`src/rtl/mod2011_reduce_seq.sv`:
```
// -----------------------------------------------------------------------------
// mod2011_reduce_seq
//
// Sequential modular reducer: out_data = in_data mod MOD (2011 by default).
// The operand is walked one 6-bit chunk per cycle, least significant first.
// Each chunk is sent to an external LUT bank, which returns
// (chunk * 2^(6*idx)) mod MOD. The returned values are summed mod MOD.
//
// Handshakes:
//   - in_valid/in_ready accept one operand while the block is IDLE.
//   - out_valid/out_ready hand over the residue. The residue is held stable
//     in DONE until the consumer takes it.
//
// Build option:
//   EARLY_TERM_EN - when defined, RUN ends as soon as the remaining
//                   (unshifted) chunks are all zero. The residue is the same;
//                   only the latency shrinks. When undefined, RUN always
//                   lasts NCHUNK cycles.
// -----------------------------------------------------------------------------
module mod2011_reduce_seq #(
    parameter int MOD    = 2011,
    parameter int NCHUNK = 16,
    parameter int RES_W  = 11,
    parameter int IDX_W  = 4
) (
    input  logic                  clk,
    input  logic                  rst_n,
    // operand side
    input  logic                  in_valid,
    output logic                  in_ready,
    input  logic [6*NCHUNK-1:0]   in_data,
    // chunk-LUT bank
    output logic [IDX_W-1:0]      lut_idx,
    output logic [5:0]            lut_chunk,
    input  logic [RES_W-1:0]      lut_val,
    // residue side
    output logic                  out_valid,
    input  logic                  out_ready,
    output logic [RES_W-1:0]      out_data,
    output logic                  busy
);

    localparam int                IN_W   = 6 * NCHUNK;
    localparam logic [RES_W:0]    L_MOD  = (RES_W + 1)'(MOD);
    localparam logic [IDX_W-1:0]  L_LAST = IDX_W'(NCHUNK - 1);

    typedef enum logic [1:0] {
        IDLE,
        RUN,
        DONE
    } state_t;

    // -------------------------------------------------------------------------
    // Registers
    // -------------------------------------------------------------------------
    state_t             r_state;
    logic [IN_W-1:0]    r_opr;        // operand, shifted right one chunk per RUN cycle
    logic [IDX_W-1:0]   r_idx;        // position of the chunk in r_opr[5:0]
    logic [RES_W-1:0]   r_acc;        // running residue, always < MOD
    logic [RES_W-1:0]   r_out_data;
    logic               r_out_valid;

    // -------------------------------------------------------------------------
    // Combinational datapath
    // -------------------------------------------------------------------------
    state_t             w_state_next;
    logic [IN_W-1:0]    w_opr_shift;
    logic [RES_W:0]     w_sum;
    logic               w_sum_ge_mod;
    logic [RES_W-1:0]   w_acc_next;
    logic               w_last;
    logic               w_run_end;

    assign w_opr_shift = r_opr >> 6;

    // Both addends are below MOD, so their sum is below 2*MOD and one
    // conditional subtraction brings it back into range. The extra bit
    // keeps the carry of the addition.
    assign w_sum        = {1'b0, r_acc} + {1'b0, lut_val};
    assign w_sum_ge_mod = (w_sum >= L_MOD);
    assign w_acc_next   = w_sum_ge_mod ? RES_W'(w_sum - L_MOD) : w_sum[RES_W-1:0];

    assign w_last = (r_idx == L_LAST);

`ifdef EARLY_TERM_EN
    // Once every chunk still to come is zero, their contribution is zero and
    // the accumulated residue is already final.
    logic w_rest_zero;
    assign w_rest_zero = (w_opr_shift == '0);
    assign w_run_end   = w_last || w_rest_zero;
`else
    assign w_run_end   = w_last;
`endif

    // -------------------------------------------------------------------------
    // FSM state register
    // -------------------------------------------------------------------------
    // NOTE: every clocked assignment uses <= so all registers update from the
    // values present before the edge, regardless of statement order.
    always_ff @(posedge clk or negedge rst_n) begin
        if (!rst_n) begin
            r_state <= IDLE;
        end else begin
            r_state <= w_state_next;
        end
    end

    // -------------------------------------------------------------------------
    // FSM next state and decoded outputs
    // -------------------------------------------------------------------------
    // NOTE: every signal written here gets a default first, so no path leaves
    // it unassigned and no latch is inferred.
    always_comb begin
        w_state_next = r_state;
        in_ready     = 1'b0;
        busy         = 1'b0;
        lut_idx      = '0;
        lut_chunk    = '0;

        case (r_state)
            IDLE: begin
                in_ready = 1'b1;
                if (in_valid) begin
                    w_state_next = RUN;
                end
            end

            RUN: begin
                busy      = 1'b1;
                lut_idx   = r_idx;
                lut_chunk = r_opr[5:0];
                if (w_run_end) begin
                    w_state_next = DONE;
                end
            end

            DONE: begin
                busy = 1'b1;
                if (out_ready) begin
                    w_state_next = IDLE;
                end
            end

            default: begin
                w_state_next = IDLE;
            end
        endcase
    end

    // -------------------------------------------------------------------------
    // Operand shift register, chunk index, accumulator and result registers
    // -------------------------------------------------------------------------
    // NOTE: the wide operand register is reset as well: a reset in the middle
    // of an operation must leave no trace of the discarded operand.
    always_ff @(posedge clk or negedge rst_n) begin
        if (!rst_n) begin
            r_opr       <= '0;
            r_idx       <= '0;
            r_acc       <= '0;
            r_out_data  <= '0;
            r_out_valid <= 1'b0;
        end else begin
            case (r_state)
                IDLE: begin
                    if (in_valid) begin
                        r_opr <= in_data;
                        r_idx <= '0;
                        r_acc <= '0;
                    end
                end

                RUN: begin
                    r_opr <= w_opr_shift;
                    r_acc <= w_acc_next;
                    if (w_run_end) begin
                        r_idx       <= '0;
                        r_out_data  <= w_acc_next;
                        r_out_valid <= 1'b1;
                    end else begin
                        r_idx <= r_idx + 1'b1;
                    end
                end

                DONE: begin
                    if (out_ready) begin
                        r_out_valid <= 1'b0;
                    end
                end

                default: begin
                end
            endcase
        end
    end

    assign out_valid = r_out_valid;
    assign out_data  = r_out_data;

    // -------------------------------------------------------------------------
    // Interface properties
    // -------------------------------------------------------------------------
    // A stalled residue must stay valid and unchanged.
    a_out_stable : assert property (
        @(posedge clk) disable iff (!rst_n)
        (out_valid && !out_ready) |=> (out_valid && $stable(out_data))
    );

    // The bank must return a reduced value while it is being used.
    a_lut_range : assert property (
        @(posedge clk) disable iff (!rst_n)
        (r_state == RUN) |-> (lut_val < L_MOD)
    );

    // The chunk index never walks past the last chunk.
    a_idx_range : assert property (
        @(posedge clk) disable iff (!rst_n)
        (r_idx <= L_LAST)
    );

endmodule

```
`config.mk`:
```
export PLATFORM = ihp-sg13g2
export DESIGN_NAME = mod2011_reduce_seq
export DESIGN_NICKNAME = d
export VERILOG_FILES = /design/src/rtl/mod2011_reduce_seq.sv
export SDC_FILE = /design/constraint.sdc
export NUM_CORES = 1
export LEC_CHECK = 0
export BUFFER_PORTS_ARGS = -buffer_cell sg13g2_buf_1
export CORE_ASPECT_RATIO = 0.6
export CORE_MARGIN = 20
export CORE_UTILIZATION = 30
export DETAILED_ROUTE_END_ITERATION = 16
export SYNTH_ARGS = -nofsm -noshare
export SYNTH_HDL_FRONTEND = slang
export SYNTH_SLANG_ARGS = --single-unit
```
`constraint.sdc`:
```
create_clock -name clk -period 7.4 [get_ports clk]
set_clock_uncertainty 0.1 [all_clocks]
set_input_delay 1.48 -clock clk [delete_from_list [all_inputs] [get_ports clk]]
set_output_delay 1.48 -clock clk [all_outputs]
set_load 0.05 [all_outputs]
```
==> flow_summary.yaml <==
grt:
  grt.overflow.total: 0
  grt_max_degree: 17
  track_usage: 0.0634
  grt_pass1_wl_mm: 43.9
  grt_pass1_vias: 6481
  antenna_found_initial: 0
synthesis:
  synthXorXnorAreaFrac: 0.0330
  synth_seq_cells: 125
  synth_comb_area_leader: "simple AND/OR/NAND/NOR gates"
  synth-warning-count: 1
  synth_cells: 811
  synth_cell_types: 31
  synth_compound_area_frac: 0.200
  synth_fp_nets: 922
  synth_simple_gate_area_frac: 0.208
  muxShareOfSynthArea: 0.00736
  synth_area_sq_mm: 0.0123
  ys_seq_area_frac: 0.497
  synth.avg_cell_area_sq_um: 15.2
setup_path:
  crit_path_max_incr_delay_ns: 0.50
  r2r_cells: 13
  startpoint_type: "input pin"
  slowest_stage: "a221oi_1"
  crit_buf_inv: 1
  path_max_fanout: 7
  path_class: "input pin to flop"
  crit_cells: 14
  endpoint_kind: "flop"
  worst_ep_required_time_ns: 7.53
  crit_chain: "buf_1 > a21o_1 > a221oi_1 > o21ai_1 > a221oi_1 > a21oi_1 > and4_1 > nor4_2 > a22oi_1 > or3_1 > or3_1 > xnor2_1 > xnor2_1 > o21ai_1"
  worstPathArrival_ns: 4.13
  path_delay_family: "compound AO/OA/AOI/OAI gates"
placed_design:
  post_dp_cell_area_sq_mm: 0.0134
  port_buffers: 134
  place.gp.congestion: 0.555
  post-dp-hpwl_mm: 22.7
  post-place-ws_ns: 3.11
cells_and_area:
  drive_gt1_frac: 0.0529
  fillers: 2581
  mostFrequentLayoutCells: "buf_1 (228), nand2_1 (126), dfrbpq_1 (125), o21ai_1 (120)"
  mostFrequentLayoutCell: "buf_1"
  final_core_util: 0.378
  finalInstanceArea_sq_mm: 0.0149
  synthToLayoutAreaGrowth_pct: 21.1
  diodes: 0
  finalNetCount: 1130
  multiInputGateArea_sq_mm: 0.00552
  register_area_sq_mm: 0.00612
power_and_ir_drop:
  irDropWorstVdd_mv: 3.47
  p_leak_nw: 1610
  power_density_mw_per_mm2: 228
timing:
  maxSlewHeadroom: 0.761
  setup_viol: 0
  hold_violations: 0
  max_freq_mhz: 250
  fanout_violations: 1
  grt_setup_unrepaired: "no"
  layout_min_cycle_time_ns: 4.00
  period_share: 0.541
  drv_slew: 0
  tightest_slew_ns: 0.599
  setup_tns_ns: 0
  layout_setup_ws_ns: 3.40
floorplanning:
  start_util: 0.312
  rows: 40
  die_h_microns: 197
  tapCellCount: 0
  io_pins: 135
  dieWidth_microns: 302
  dieArea_sq_mm: 0.0594
  core_sq_mm: 0.0395
run_status:
  outcome: "finished, violations left"
  violations: "fanout limit"
clocking:
  post_cts_resized: 0
  root_buffer: "buf_8"
  cts.sinks: 125
  clk_path_buf_depth: 3
  numCtsBuffers: 49
  postCtsHoldBufs: 0
  clock_latency_ns: 0.36
  htreeDepth: 5
  cts_tree: "built"
  cts_setup_buffers: 0
  path_clk_slew_ns: 0.02
drt:
  drt_iter0_drc: 238
  drtPass1Iterations: 4
  drc: 0
  vias_per_cell: 5.89
  antenna_left: 0
  via_count: 6009
  wire_per_inst_microns: 27.9
  routed_wirelength_mm: 28.4
min_path:
  holdCritPathClass: "flop to flop"
  hold_depth: 2
flow_run:
  drv_cap: 0
==> where the power goes <==
group,internal [mW],switching (mW),total (mW)
registers,1.33,0.110,1.44
clock network,0.641,0.262,0.904
logic,0.407,0.657,1.06
total,2.38,1.03,3.41
==> per-stage QoR <==
| stage | power [mW] | instances | hold slack (ns) |
|---|---|---|---|
| floorplan | 2.23 | 811 | 0.162 |
| global placement | 2.49 | 968 | 0.169 |
| detailed placement | 2.51 | 968 | 0.175 |
| CTS | 3.43 | 1020 | 0.181 |
| global route | 3.61 | 1020 | 0.188 |
| finish | 3.41 | 1020 | 0.179 |
==> logic make-up (layout without fill, tap and decap cells) <==
kind of cell    Yosys count  count (layout)
mux                       5               5
simple gates            304             304
flops                   125             125
compound gates          259             259
buf+inv                  90             299
xor+xnor                 28              28
==> synth_stat cells (all sizes together) <==
cell      n  area share
a21o     13       0.013
and4      1      0.0012
buf      71       0.046
nor3      4      0.0029
mux2      5      0.0074
xnor2    20       0.024
a22oi    13       0.011
nand4     4      0.0035
nand2   126       0.074
and2    105       0.077
or2       5      0.0037
o21ai   120       0.088
dfrbpq  125        0.50
or3       5      0.0052
nor2b     3      0.0022
inv      19      0.0084
nand3     8      0.0059
nand3b    2      0.0021
a21oi   106       0.079
nand2b    7      0.0052
nor2     27       0.017
xor2      8      0.0094
and3      4      0.0041
a221oi    7      0.0082
nor4      3      0.0035
==> worst register-to-register path, stage delays in order, from the launching register on <==
cell and delay [ns]:
dfrbpq_1 0.23, a21o_1 0.17, a221oi_1 0.50, o21ai_1 0.26, a221oi_1 0.20, a21oi_1 0.11, and4_1 0.16, nor4_2 0.16
a22oi_1 0.18, or3_1 0.31, or3_1 0.20, xnor2_1 0.14, xnor2_1 0.12, o21ai_1 0.07
==> registers in the layout, summed over array words and instances, names as in the netlist <==
signal	cells
out_data	11
r_opr	96
out_valid	1
r_state	2
r_idx	4
r_acc	11
==> final timing paths <==
kind                       startpoint           to  slack (ns)
max                        lut_val[0]  out_data[8]        3.40
min                         r_opr[51]    r_opr[51]        0.18
max reg2reg                  r_acc[0]  out_data[8]        4.37
min reg2reg                 r_opr[51]    r_opr[51]        0.18
max in group asynchronous       rst_n    r_opr[46]        4.61
min in group asynchronous       rst_n    r_acc[10]        1.39
==> layer usage <==
layer / routed length, microns / vias to the layer above / GRT usage
Metal2: 13000 / 2676 / 0.130
Metal3: 15000 / 86 / 0.123
Metal4: 344 / 0 / 0
Metal5: 0 / - / 0
Metal1: - / 3247 / -
==> final cells by class <==
type                            count  area share
Clock buffer                       49       0.101
Sequential cell                   125       0.410
Clock inverter                      3     0.00109
Multi-Input combinational cell    596       0.370
Timing Repair Buffer              228       0.111
Inverter                           19     0.00693
(Power assumes the default switching activity.)
